### config.mk
export PLATFORM = ihp-sg13g2
export DESIGN_NAME = flit_demux_buf
export DESIGN_NICKNAME = d
export VERILOG_FILES = /design/src/rtl/noc_pkg.sv /design/src/rtl/demux_fifo.sv /design/src/rtl/flit_demux_buf.sv
export SDC_FILE = /design/constraint.sdc
export NUM_CORES = 1
export LEC_CHECK = 0
export BUFFER_PORTS_ARGS = -buffer_cell sg13g2_buf_2
export CAP_MARGIN = 20
export CORE_MARGIN = 24
export CORE_UTILIZATION = 51
export DETAILED_ROUTE_END_ITERATION = 10
export GPL_TIMING_DRIVEN = 0
export HOLD_SLACK_MARGIN = 0.06
export PLACE_DENSITY = 0.8
export SLEW_MARGIN = 5
export SYNTH_ARGS = -nofsm -noshare
export SYNTH_HDL_FRONTEND = slang
export SYNTH_SLANG_ARGS = --single-unit
### constraint.sdc
create_clock -name clk -period 2.25 [get_ports clk]
set_clock_uncertainty 0.05 [all_clocks]
set_input_delay 0.1125 -clock clk [delete_from_list [all_inputs] [get_ports clk]]
set_output_delay 0.1125 -clock clk [all_outputs]
set_load 0.02 [all_outputs]
### src/rtl/noc_pkg.sv
// Shared NoC constants: output port indices, default flit geometry and a
// constant-evaluable clog2 used to size FIFO pointers.
package noc_pkg;

  localparam int PORT_LOCAL = 0;
  localparam int PORT_N     = 1;
  localparam int PORT_E     = 2;
  localparam int PORT_S     = 3;
  localparam int PORT_W     = 4;

  localparam int DEFAULT_WIDTH = 8;
  localparam int DEFAULT_N_OUT = 5;

  function automatic int clog2(input int value);
    int r;
    r = 0;
    for (int i = 0; i < 31; i++) begin
      if ((1 << r) < value) r = r + 1;
    end
    return r;
  endfunction

endpackage

### src/rtl/demux_fifo.sv
// Single-clock FIFO for one demux output; head entry is driven straight from
// registered storage so out_data never sees the input flit in the same cycle.
module demux_fifo
  import noc_pkg::*;
#(
  parameter int WIDTH = DEFAULT_WIDTH,
  parameter int DEPTH = 2
) (
  input  logic             clk,
  input  logic             reset,
  input  logic             push,
  input  logic [WIDTH-1:0] din,
  input  logic             pop,
  output logic [WIDTH-1:0] dout,
  output logic             full,
  output logic             empty
);

  localparam int AW = clog2(DEPTH);
  localparam logic [AW:0] PTR_ONE = {{AW{1'b0}}, 1'b1};

  logic [WIDTH-1:0] mem_q [DEPTH];
  logic [AW:0]      wr_ptr_q, wr_ptr_d;
  logic [AW:0]      rd_ptr_q, rd_ptr_d;
  logic             do_push, do_pop;

  // Extra pointer MSB separates "wrapped once" (full) from "equal" (empty).
  assign empty = (wr_ptr_q == rd_ptr_q);
  assign full  = (wr_ptr_q[AW] != rd_ptr_q[AW]) &&
                 (wr_ptr_q[AW-1:0] == rd_ptr_q[AW-1:0]);

  assign do_push = push & ~full;
  assign do_pop  = pop & ~empty;
  assign dout    = mem_q[rd_ptr_q[AW-1:0]];

  always_comb begin
    wr_ptr_d = wr_ptr_q;
    rd_ptr_d = rd_ptr_q;
    if (do_push) wr_ptr_d = wr_ptr_q + PTR_ONE;
    if (do_pop)  rd_ptr_d = rd_ptr_q + PTR_ONE;
  end

  always_ff @(posedge clk or posedge reset) begin
    if (reset) begin
      wr_ptr_q <= '0;
      rd_ptr_q <= '0;
      for (int i = 0; i < DEPTH; i++) mem_q[i] <= '0;
    end else begin
      wr_ptr_q <= wr_ptr_d;
      rd_ptr_q <= rd_ptr_d;
      if (do_push) mem_q[wr_ptr_q[AW-1:0]] <= din;
    end
  end

endmodule

### src/rtl/flit_demux_buf.sv
// 1-to-N_OUT flit demux with unicast/broadcast routing into per-output FIFOs;
// flits addressed to a non-existent port are sunk and counted.
module flit_demux_buf
  import noc_pkg::*;
#(
  parameter int WIDTH = DEFAULT_WIDTH,
  parameter int N_OUT = DEFAULT_N_OUT,
  parameter int DEPTH = 2,
  parameter int SEL_W = 3,
  parameter int CNT_W = 8
) (
  input  logic               clk,
  input  logic               reset,
  input  logic [WIDTH-1:0]   in_data,
  input  logic               in_valid,
  input  logic [SEL_W-1:0]   in_sel,
  input  logic               in_bcast,
  output logic               in_ready,
  output logic [N_OUT*WIDTH-1:0] out_data,
  output logic [N_OUT-1:0]   out_valid,
  input  logic [N_OUT-1:0]   out_ready,
  output logic [CNT_W-1:0]   err_cnt
);

  localparam logic [CNT_W-1:0] CNT_ONE = {{(CNT_W-1){1'b0}}, 1'b1};

  logic [N_OUT-1:0] sel_hit;
  logic [N_OUT-1:0] push;
  logic [N_OUT-1:0] full;
  logic [N_OUT-1:0] empty;
  logic             sel_legal;
  logic             sel_full;
  logic             accept;
  logic             drop;
  logic [CNT_W-1:0] err_cnt_q, err_cnt_d;

  generate
    for (genvar gi = 0; gi < N_OUT; gi++) begin : g_port
      assign sel_hit[gi] = (in_sel == SEL_W'(gi));
      assign push[gi]    = accept & (in_bcast | sel_hit[gi]);

      demux_fifo #(
        .WIDTH (WIDTH),
        .DEPTH (DEPTH)
      ) u_fifo (
        .clk   (clk),
        .reset (reset),
        .push  (push[gi]),
        .din   (in_data),
        .pop   (out_ready[gi]),
        .dout  (out_data[gi*WIDTH +: WIDTH]),
        .full  (full[gi]),
        .empty (empty[gi])
      );

      assign out_valid[gi] = ~empty[gi];
    end
  endgenerate

  // Full flags only: a same-cycle pop never frees room, keeping this path short.
  assign sel_legal = |sel_hit;
  assign sel_full  = |(full & sel_hit);

  always_comb begin
    in_ready = 1'b1;
    if (in_bcast)       in_ready = ~|full;
    else if (sel_legal) in_ready = ~sel_full;
  end

  assign accept = in_valid & in_ready;
  assign drop   = accept & ~in_bcast & ~sel_legal;

  always_comb begin
    err_cnt_d = err_cnt_q;
    if (drop && (err_cnt_q != {CNT_W{1'b1}})) err_cnt_d = err_cnt_q + CNT_ONE;
  end

  always_ff @(posedge clk or posedge reset) begin
    if (reset) err_cnt_q <= '0;
    else       err_cnt_q <= err_cnt_d;
  end

  assign err_cnt = err_cnt_q;

endmodule

==> impl_metrics.py, run 1 <==
metrics = {
    "synth": {
        "syn_nets": 392,
        "netlist-cell-type-count": 25,
        "ys_seq_area_frac": 0.586,
        "synth.avg_cell_area_um2": 24.3,
        "post_synth_inst_count": 372,
        "synth_register_bits": 108,
        "yosysWarnings": 1,
        "netlist_area_mm2": 0.00904,
    },
    "detailed_routing": {
        "drt.antenna.violating_nets": 0,
        "drt-wirelength-per-cell_um": 33.5,
        "avgViaCountPerCell": 6.28,
        "remaining_design_rule_violation_count": 0,
        "drt_first_iter_violations": 117,
        "metal3RoutedLength_um": 7530,
        "dr.pass1.iters": 4,
        "detail_route.wirelength.metal2_um": 9170,
        "via_count_of_the_routed_design": 3211,
        "drt-total-wl_um": 17100,
        "metal4_length_um": 410,
    },
    "timing": {
        "finalWorstPathRequiredPeriod_ns": 1.81,
        "timing.final.hold_violations": 0,
        "final-max-slew-violation-count": 0,
        "grt_setup_unrepaired": "no",
        "achievable-frequency_mhz": 554,
        "slew_headroom": 0.888,
        "fin_worst_hold_slack_ns": 0.0806,
        "worst-slew-pin-transition_ns": 0.282,
        "number_of_max_fanout_violations_in_the_final_report": 1,
        "setup_ws_ns": 0.445,
        "final_min_period_over_clock_period": 0.802,
        "finalSetupViolations": 0,
    },
    "layout": {
        "layoutNonFillerInstCount": 511,
        "area.sequential_mm2": 0.00529,
        "fillCellCount": 824,
        "drive_above_1_share": 0.188,
        "diodes": 0,
        "multiInputGateArea_mm2": 0.00340,
        "nNetsFinal": 529,
        "final_core_util": 0.617,
        "syn_to_final_growth_pct": 16.7,
    },
    "min_path": {
        "hp-class": "in2reg",
    },
    "run_status": {
        "run_status": "finished, violations left",
        "failed_checks": "fanout limit",
    },
    "cts": {
        "cts_hold_buffers": 14,
        "clock_sink_count": 108,
        "path_clk_slew_ns": 0.04,
        "clock_insertion_delay_at_the_later_pin_of_the_skew_report_ns": 0.34,
        "cts_tree": "done",
        "htreeDepth": 4,
        "clk_path_buf_depth": 2,
        "clock-root-buffer": "sg13g2_buf_4",
        "cts_inserted_buffers": 17,
        "postCtsSetupBuffers": 0,
        "post_cts_resize_count": 0,
    },
    "place": {
        "pre_cts_slack_ns": 0.465,
        "detailedPlacementHpwl_um": 13300,
        "finalWeightedCongestion": 0.535,
        "placement.io_buffers": 64,
        "dp.cells": 476,
    },
    "floorplanning": {
        "floorplan.tapcells": 0,
        "die_span_in_x_um": 181,
        "floorplan.die_area_mm2": 0.0328,
        "die_y_um": 181,
        "initial_core_utilization": 0.529,
        "fp-row-count": 34,
        "core_area_mm2": 0.0171,
        "pin_count": 74,
    },
    "global_route": {
        "antenna_found_initial": 0,
        "wire_length_of_the_first_global_routing_pass_um": 26100,
        "via_count_of_the_first_global_routing_pass": 3540,
        "grt_max_degree": 17,
        "globalRouteTotalUtil": 0.0715,
        "global_route.overflow_total": 0,
    },
    "setup_path": {
        "worst_setup_path_start_kind": "input port",
        "endpoint_kind": "register",
        "crit_type": "in2reg",
        "cp_data_arrival_time_ns": 1.97,
        "critical_path_peak_fanout": 8,
        "worst-endpoint-required_ns": 2.42,
    },
    "pwr": {
        "pwr_density_cell_mw_per_mm2": 793,
        "peakVddDrop_v": 0.0112,
        "power.static_leakage_nw": 487,
    },
    "run": {
        "maxCapViolCount": 0,
    },
}
through the flow:
stage	area [um2]	power, W	TNS [ns]
after floorplan	9040	0.00641	0
after global placement	9620	0.00728	-60.87
after detailed placement	9910	0.00745	0
after CTS	10500	0.00845	0
after global routing	10500	0.00879	0
final	10500	0.00837	0
worst max-delay path: stages:
cell and delay (ns):
sg13g2_dlygate4sd3_1 0.37, sg13g2_buf_2 0.09, sg13g2_inv_2 0.07, sg13g2_o21ai_1 0.11, sg13g2_a221oi_1 0.16, sg13g2_buf_2 0.16, sg13g2_buf_8 0.10, sg13g2_buf_1 0.15
sg13g2_nand4_1 0.14, sg13g2_buf_4 0.12, sg13g2_buf_1 0.20, sg13g2_mux2_1 0.19
report_power, final:
| group | total [W] | switching, W | internal (W) |
|---|---|---|---|
| registers | 0.00427 | 0.000355 | 0.00391 |
| clock network | 0.000978 | 0.000436 | 0.000542 |
| logic | 0.00312 | 0.00145 | 0.00167 |
cells by family after synthesis:
group	after synthesis	share of synthesized area
AO/OA/AOI/OAI	9	0.0114
XOR/XNOR	36	0.0578
buffers and inverters	36	0.0378
flip-flops	108	0.586
multiplexers	120	0.241
AND/OR/NAND/NOR	63	0.0665
sequential cells by signal (all words and copies together), names as in the netlist:
name and flops:
g_port.u_fifo.mem_q 80, g_port.u_fifo.rd_ptr_q 10, g_port.u_fifo.wr_ptr_q 10, err_cnt 8
Yosys cell counts:
| library cell | n | share of area |
|---|---|---|
| sg13g2_or3_1 | 1 | 0.0014 |
| sg13g2_buf_2 | 6 | 0.0060 |
| sg13g2_and2_1 | 8 | 0.0080 |
| sg13g2_nand3_1 | 8 | 0.0080 |
| sg13g2_a22oi_1 | 1 | 0.0012 |
| sg13g2_mux2_1 | 120 | 0.24 |
| sg13g2_nor2b_1 | 5 | 0.0050 |
| sg13g2_nand4_1 | 16 | 0.019 |
| sg13g2_a21o_1 | 1 | 0.0014 |
| sg13g2_and4_1 | 2 | 0.0032 |
| sg13g2_dfrbpq_1 | 108 | 0.59 |
| sg13g2_xor2_1 | 4 | 0.0064 |
| sg13g2_buf_1 | 17 | 0.014 |
| sg13g2_a21oi_1 | 2 | 0.0020 |
| sg13g2_nand2_1 | 12 | 0.0096 |
| sg13g2_nand2b_1 | 6 | 0.0060 |
| sg13g2_inv_1 | 4 | 0.0024 |
| sg13g2_nand3b_1 | 3 | 0.0042 |
| sg13g2_nor2_1 | 2 | 0.0016 |
| sg13g2_a221oi_1 | 3 | 0.0048 |
| sg13g2_o21ai_1 | 2 | 0.0020 |
| sg13g2_buf_8 | 2 | 0.0052 |
| sg13g2_xnor2_1 | 32 | 0.051 |
| sg13g2_buf_4 | 6 | 0.0096 |
| sg13g2_inv_2 | 1 | 0.00080 |
cell usage in the layout (no fill, tap or decap), types with 5 or more instances in the layout:
master                instances
sg13g2_nand4_1               16
sg13g2_and2_1                 8
sg13g2_mux2_1               120
sg13g2_inv_1                  8
sg13g2_nand3_1                8
sg13g2_nand2b_1               6
sg13g2_nand2_1               12
sg13g2_dlygate4sd3_1         14
sg13g2_xnor2_1               32
sg13g2_buf_8                 18
sg13g2_nor2b_1                5
sg13g2_buf_2                 70
sg13g2_dfrbpq_1             108
sg13g2_buf_1                 57
sg13g2_buf_4                  7
layout make-up:
| type | count | share of cell area |
|---|---|---|
| Sequential cell | 108 | 0.502 |
| Multi-Input combinational cell | 228 | 0.323 |
| Timing Repair Buffer | 118 | 0.104 |
| Clock buffer | 17 | 0.0372 |
| Buffer | 31 | 0.0296 |
| Inverter | 5 | 0.00275 |
| Clock inverter | 4 | 0.00206 |
final timing paths:
kind                       slack, ns                    startpoint                            to  cells past startpoint
hold reg to reg                 0.24                    err_cnt[3]                    err_cnt[3]                      1
setup / recovery                0.44                      in_bcast     g_port[3].u_fifo.mem_q[3]                     12
min in group asynchronous       0.12                         reset     g_port[2].u_fifo.mem_q[8]                      3
hold / removal                  0.08                      in_valid  g_port[2].u_fifo.wr_ptr_q[0]                      4
max in group asynchronous       1.49                         reset                    err_cnt[1]                      5
setup reg to reg                0.45  g_port[4].u_fifo.wr_ptr_q[0]     g_port[3].u_fifo.mem_q[3]                     10
routing by layer:
layer | share of wire | vias to the layer above | global-route usage
Metal1 | - | 1662 | -
Metal2 | 0.54 | 1491 | 0.184
Metal3 | 0.44 | 56 | 0.110
Metal4 | 0.024 | 2 | 0
Metal5 | 0.0012 | - | 0
No activity file was read; power rests on OpenSTA's default activity.
==> run 2, diff against run 1 <==
==> constraint.sdc (replaced) <==
create_clock -name clk -period 1.6 [get_ports clk]
set_clock_uncertainty 0.05 [all_clocks]
set_input_delay 0.08 -clock clk [delete_from_list [all_inputs] [get_ports clk]]
set_output_delay 0.08 -clock clk [all_outputs]
set_load 0.02 [all_outputs]
==> impl_metrics.py, run 2 (same netlist as run 1, synthesis figures left out) <==
metrics = {
    "run_status": {
        "run_status": "finished, violations left",
        "failed_checks": "fanout limit, setup timing",
    },
    "timing": {
        "grt_setup_unrepaired": "yes",
        "slew_headroom": 0.887,
        "number_of_max_fanout_violations_in_the_final_report": 1,
        "final-max-slew-violation-count": 0,
        "achievable-frequency_mhz": 620,
        "final_min_period_over_clock_period": 1.01,
        "finalWorstPathRequiredPeriod_ns": 1.61,
        "finalSetupViolations": 1,
        "worst-slew-pin-transition_ns": 0.282,
        "timing.final.hold_violations": 0,
        "setup_ws_ns": -0.0128,
        "fin_worst_hold_slack_ns": 0.0702,
    },
    "global_route": {
        "wire_length_of_the_first_global_routing_pass_um": 26200,
        "via_count_of_the_first_global_routing_pass": 3621,
        "grt_max_degree": 17,
        "global_route.overflow_total": 0,
        "antenna_found_initial": 0,
        "globalRouteTotalUtil": 0.0712,
    },
    "min_path": {
        "worst_hold_path.endpoint": "g_port[4].u_fifo.wr_ptr_q[0]",
        "hp-class": "in2reg",
        "timing.hold.worst.start": "in_sel[2]",
        "hold_depth": 4,
    },
    "setup_path": {
        "critical_path_peak_fanout": 8,
        "crit_type": "in2out",
        "setup.reg_to_reg.worst_slack_ns": 0.08,
        "r2r.worst_path.cells": 9,
        "cp_data_arrival_time_ns": 1.48,
        "crit-reg2reg-launch": "g_port[1].u_fifo.wr_ptr_q[0]",
        "worst_setup_path_start_kind": "input port",
        "timing.rr.end": "g_port[0].u_fifo.mem_q[8]",
        "endpoint_kind": "output pin",
        "crit_path_max_incr_delay_ns": 0.38,
        "timing.critical_path.cells": "dlygate4sd3_1, buf_2, inv_2, o21ai_1, a22oi_1, buf_4, buf_8, buf_2, and2_2, buf_8",
        "crit_buf_inv": 7,
        "path_delay_family": "buffers and inverters",
        "worst-endpoint-required_ns": 1.47,
        "cp_slowest_cell": "sg13g2_dlygate4sd3_1",
    },
    "layout": {
        "syn_to_final_growth_pct": 18.1,
        "layout_commonest_cell": "sg13g2_mux2_1",
        "top_regs": "g_port.u_fifo.mem_q x80, g_port.u_fifo.rd_ptr_q x10, g_port.u_fifo.wr_ptr_q x10",
        "drive_above_1_share": 0.213,
        "largest_reg_by_ff_count": "g_port.u_fifo.mem_q",
        "nNetsFinal": 535,
        "diodes": 0,
        "layout.cells.most_common_list": "sg13g2_mux2_1, sg13g2_dfrbpq_1, sg13g2_buf_2",
        "post-route-cell-area_mm2": 0.0107,
        "largest_register_ffs": 80,
    },
    "cts": {
        "htreeDepth": 4,
        "cts_tree": "done",
        "clock_insertion_delay_at_the_later_pin_of_the_skew_report_ns": 0.34,
        "clock_sink_count": 108,
        "cts_inserted_buffers": 17,
        "path_clk_slew_ns": 0.04,
        "clock-root-buffer": "sg13g2_buf_4",
        "clk_path_buf_depth": 2,
    },
    "detailed_routing": {
        "remaining_design_rule_violation_count": 0,
        "drt-wirelength-per-cell_um": 33.0,
        "drt_first_iter_violations": 129,
        "via_count_of_the_routed_design": 3256,
        "drt.antenna.violating_nets": 0,
        "dr.pass1.iters": 4,
        "avgViaCountPerCell": 6.30,
        "drt-total-wl_um": 17100,
    },
    "floorplanning": {
        "die_y_um": 181,
        "floorplan.tapcells": 0,
        "initial_core_utilization": 0.529,
        "core_area_mm2": 0.0171,
        "fp-row-count": 34,
        "pin_count": 74,
        "die_span_in_x_um": 181,
        "floorplan.die_area_mm2": 0.0328,
    },
    "pwr": {
        "peakVddDrop_v": 0.0111,
        "power.static_leakage_nw": 484,
        "pwr_density_cell_mw_per_mm2": 1120,
    },
    "place": {
        "detailed_place.area_mm2": 0.00990,
        "finalWeightedCongestion": 0.538,
        "detailedPlacementHpwl_um": 13000,
        "placement.io_buffers": 64,
    },
    "run": {
        "maxCapViolCount": 0,
    },
}
==> run 2: how the worst max path moves through the flow <==
stage,cells after the start,end,from
after floorplan,1,err_cnt[0],reset
after global placement,2,g_port[1].u_fifo.mem_q[7],reset
after detailed placement,10,g_port[3].u_fifo.mem_q[0],g_port[2].u_fifo.wr_ptr_q[0]
after CTS,9,g_port[0].u_fifo.mem_q[0],g_port[2].u_fifo.wr_ptr_q[0]
after global routing,8,in_ready,g_port[1].u_fifo.wr_ptr_q[0]
final,10,in_ready,in_bcast
==> run 2: metrics by stage <==
step	worst slack (ns)	power [W]	util	setup TNS (ns)	std cells
finish	-0.0128	0.0120	0.625	-0.0128	517
global route	-0.0996	0.0126	0.625	-0.0996	517
CTS	0.00472	0.0120	0.620	0	513
detailed placement	-0.197	0.0105	0.579	-1.49	475
global placement	-0.0728	0.0102	0.563	-5.03	436
floorplan	0.317	0.00900	-	0	372
==> run 2: report_power, final <==
part / switching [W] / total (W) / internal (W)
Sequential: 0.000509 / 0.00602 / 0.00551
Combinational: 0.00207 / 0.00457 / 0.00250
Clock: 0.000618 / 0.00138 / 0.000763
Total: 0.00320 / 0.0120 / 0.00877
==> run 2: area by class of cell <==
class	instances	area [um2]
Fill cell	810	6410
Sequential cell	108	5300
Multi-Input combinational cell	228	3410
Timing Repair Buffer	124	1210
Clock buffer	17	392
Buffer	31	318
Inverter	5	30.8
Clock inverter	4	21.8
==> run 2: metal layers <==
layer	share of wire	routed length [um]	global-route usage	vias up
Metal4	0.021	354	0.00202	0
Metal2	0.53	9090	0.177	1531
Metal5	0	0	0	-
Metal3	0.45	7610	0.113	48
Metal1	-	-	-	1677
==> run 2: worst min-delay path: cells and delay by family <==
family                    cells  cell delay (ns)
AOI/OAI and AO/OA             1             0.14
xor gates and xnor gates      1             0.06
buffers and inverters         1             0.08
and+or+nand+nor               1             0.06
==> run 2: what timing repair did <==
| item | CTS | global route |
|---|---|---|
| resized for setup | 8 | 11 |
| cloned | 0 | 0 |
| hold endpoints to repair | 30 | 0 |
| hold buffers | 15 | 0 |
| setup endpoints to repair | 33 | 49 |
| pin swaps | 0 | 3 |
| setup buffers | 2 | 4 |
==> run 3, diff against run 2 <==
==> constraint.sdc (replaced) <==
create_clock -name clk -period 1.3 [get_ports clk]
set_clock_uncertainty 0.05 [all_clocks]
set_input_delay 0.065 -clock clk [delete_from_list [all_inputs] [get_ports clk]]
set_output_delay 0.065 -clock clk [all_outputs]
set_load 0.02 [all_outputs]
==> impl_metrics.py, run 3 (same netlist as run 1, synthesis figures left out) <==
metrics = {
    "detailed_routing": {
        "via_count_of_the_routed_design": 3380,
        "remaining_design_rule_violation_count": 0,
        "avgViaCountPerCell": 6.28,
        "drt.antenna.violating_nets": 0,
        "drt-wirelength-per-cell_um": 33.1,
        "dr.pass1.iters": 4,
        "drt_first_iter_violations": 137,
        "drt-total-wl_um": 17800,
    },
    "min_path": {
        "worst_hold_path.endpoint": "g_port[4].u_fifo.wr_ptr_q[0]",
        "hp-class": "in2reg",
        "timing.hold.worst.start": "in_sel[2]",
        "hold_depth": 4,
    },
    "timing": {
        "achievable-frequency_mhz": 667,
        "finalWorstPathRequiredPeriod_ns": 1.50,
        "final_min_period_over_clock_period": 1.15,
        "totalNegativeSetupSlack_ns": -11.51,
        "slew_headroom": 0.895,
        "number_of_max_fanout_violations_in_the_final_report": 1,
        "worst-slew-pin-transition_ns": 0.264,
        "finalSetupViolations": 88,
        "final-max-slew-violation-count": 0,
        "fin_worst_hold_slack_ns": 0.0706,
        "grt_setup_unrepaired": "yes",
        "setup_ws_ns": -0.199,
        "timing.final.hold_violations": 0,
    },
    "setup_path": {
        "cp_slowest_cell": "sg13g2_dfrbpq_2",
        "endpoint_kind": "output pin",
        "crit_type": "reg2out",
        "timing.rr.end": "g_port[0].u_fifo.mem_q[8]",
        "cp_data_arrival_time_ns": 1.38,
        "path_delay_family": "buffers and inverters",
        "critical_path_peak_fanout": 8,
        "worst_setup_path_start_kind": "register",
        "setup.reg_to_reg.worst_slack_ns": -0.19,
        "r2r.worst_path.cells": 10,
        "crit-reg2reg-launch": "g_port[4].u_fifo.wr_ptr_q[0]",
        "worst-endpoint-required_ns": 1.19,
        "timing.critical_path.cells": "xor2_1, nor2_1, a22oi_1, buf_4, buf_8, buf_4, and2_2, buf_8",
        "crit_buf_inv": 4,
        "crit_path_max_incr_delay_ns": 0.22,
    },
    "run_status": {
        "run_status": "finished, violations left",
        "failed_checks": "fanout limit, setup timing",
    },
    "place": {
        "placement.io_buffers": 64,
        "finalWeightedCongestion": 0.538,
        "detailedPlacementHpwl_um": 13000,
        "pre_cts_slack_ns": -0.497,
        "dp.cells": 475,
    },
    "floorplanning": {
        "floorplan.tapcells": 0,
        "fp-row-count": 34,
        "initial_core_utilization": 0.529,
        "floorplan.die_area_mm2": 0.0328,
        "pin_count": 74,
        "core_area_mm2": 0.0171,
        "die_span_in_x_um": 181,
        "die_y_um": 181,
    },
    "layout": {
        "top_regs": "g_port.u_fifo.mem_q x80, g_port.u_fifo.rd_ptr_q x10, g_port.u_fifo.wr_ptr_q x10",
        "drive_above_1_share": 0.238,
        "layoutNonFillerInstCount": 538,
        "largest_register_ffs": 80,
        "final_core_util": 0.648,
        "layout_commonest_cell": "sg13g2_mux2_1",
        "syn_to_final_growth_pct": 22.5,
        "nNetsFinal": 556,
        "layout.cells.most_common_list": "sg13g2_mux2_1, sg13g2_dfrbpq_1, sg13g2_buf_2",
        "fillCellCount": 769,
        "diodes": 0,
        "largest_reg_by_ff_count": "g_port.u_fifo.mem_q",
    },
    "cts": {
        "cts_inserted_buffers": 17,
        "htreeDepth": 4,
        "clock_sink_count": 108,
        "clock-root-buffer": "sg13g2_buf_4",
        "path_clk_slew_ns": 0.04,
        "clk_path_buf_depth": 2,
        "clock_insertion_delay_at_the_later_pin_of_the_skew_report_ns": 0.34,
        "cts_tree": "done",
    },
    "pwr": {
        "clock_power_share": 0.110,
        "peakVddDrop_v": 0.0268,
        "pwr_density_cell_mw_per_mm2": 1400,
        "seq_power_share": 0.478,
        "intPower_w": 0.0114,
        "power.static_leakage_nw": 472,
        "netSwitchingFraction": 0.268,
        "comb_power_share": 0.412,
        "power.switching_w": 0.00415,
    },
    "global_route": {
        "globalRouteTotalUtil": 0.0734,
        "via_count_of_the_first_global_routing_pass": 3706,
        "wire_length_of_the_first_global_routing_pass_um": 27100,
        "antenna_found_initial": 0,
        "grt_max_degree": 17,
        "global_route.overflow_total": 0,
    },
    "run": {
        "maxCapViolCount": 0,
    },
}
-- run 3: changes by cell type in the layout (fill, tap and decap cells not counted), sizes merged --
cell,previous run,this run
buf,157,177
dlygate4sd3,15,16
-- run 3: layout make-up --
class	count	area, um2	area share
flip-flops and latches	108	5300	0.479
clock buffers	17	392	0.0354
clock inverters	4	21.8	0.00197
plain buffers	31	321	0.0290
multi-input cells	228	3410	0.308
inverters	5	30.8	0.00279
repair buffers	145	1590	0.143
-- run 3: how the worst max path moves through the flow --
stage                     cells after the start                    startpoint                   endpoint
after global placement                        2                         reset  g_port[1].u_fifo.mem_q[7]
after floorplan                               1                         reset                 err_cnt[0]
after detailed placement                     10  g_port[2].u_fifo.wr_ptr_q[0]  g_port[3].u_fifo.mem_q[0]
final                                         8  g_port[3].u_fifo.wr_ptr_q[0]                   in_ready
after global routing                          8  g_port[3].u_fifo.wr_ptr_q[0]                   in_ready
after CTS                                     8  g_port[4].u_fifo.wr_ptr_q[0]                   in_ready
-- run 3: routing by layer --
metal   vias up  wire length (um)  global-route usage  part of all wire
Metal1     1717                 -                   -                 -
Metal2     1613              9620               0.185              0.54
Metal3       50              7740               0.115              0.43
Metal4        0               469             0.00202             0.026
Metal5        -                 0                   0                 0
-- run 3: power groups by stage --
stage / combinational (W) / clock, W / sequential [W]
after detailed placement: 0.00544 / 0 / 0.00745
after global placement: 0.00521 / 0 / 0.00738
final: 0.00639 / 0.00170 / 0.00742
after floorplan: 0.00379 / 0 / 0.00728
after CTS: 0.00623 / 0.00171 / 0.00741
after global routing: 0.00690 / 0.00184 / 0.00754
-- run 3: through the flow --
| stage | total power [W] | cell area, um2 |
|---|---|---|
| 2_1_floorplan | 0.0111 | 9040 |
| 3_3_place_gp | 0.0126 | 9620 |
| 3_5_place_dp | 0.0129 | 9900 |
| 4_1_cts | 0.0154 | 10900 |
| 5_1_grt | 0.0163 | 11100 |
| 6_report | 0.0155 | 11100 |
-- run 3: timing repair --
item / in CTS / in global routing
hold endpoints to repair: 31 / 0
pin swaps: 7 / 11
gates cloned: 0 / 0
hold buffers: 16 / 0
gates resized for setup: 39 / 17
setup buffers: 22 / 9
setup endpoints to repair: 115 / 127
-- run 3: worst min-delay path, delay by kind of cell --
kind / cells / cell delay, ns
compound gates: 1 / 0.15
buf+inv: 1 / 0.08
simple gates: 1 / 0.07
xor+xnor: 1 / 0.07
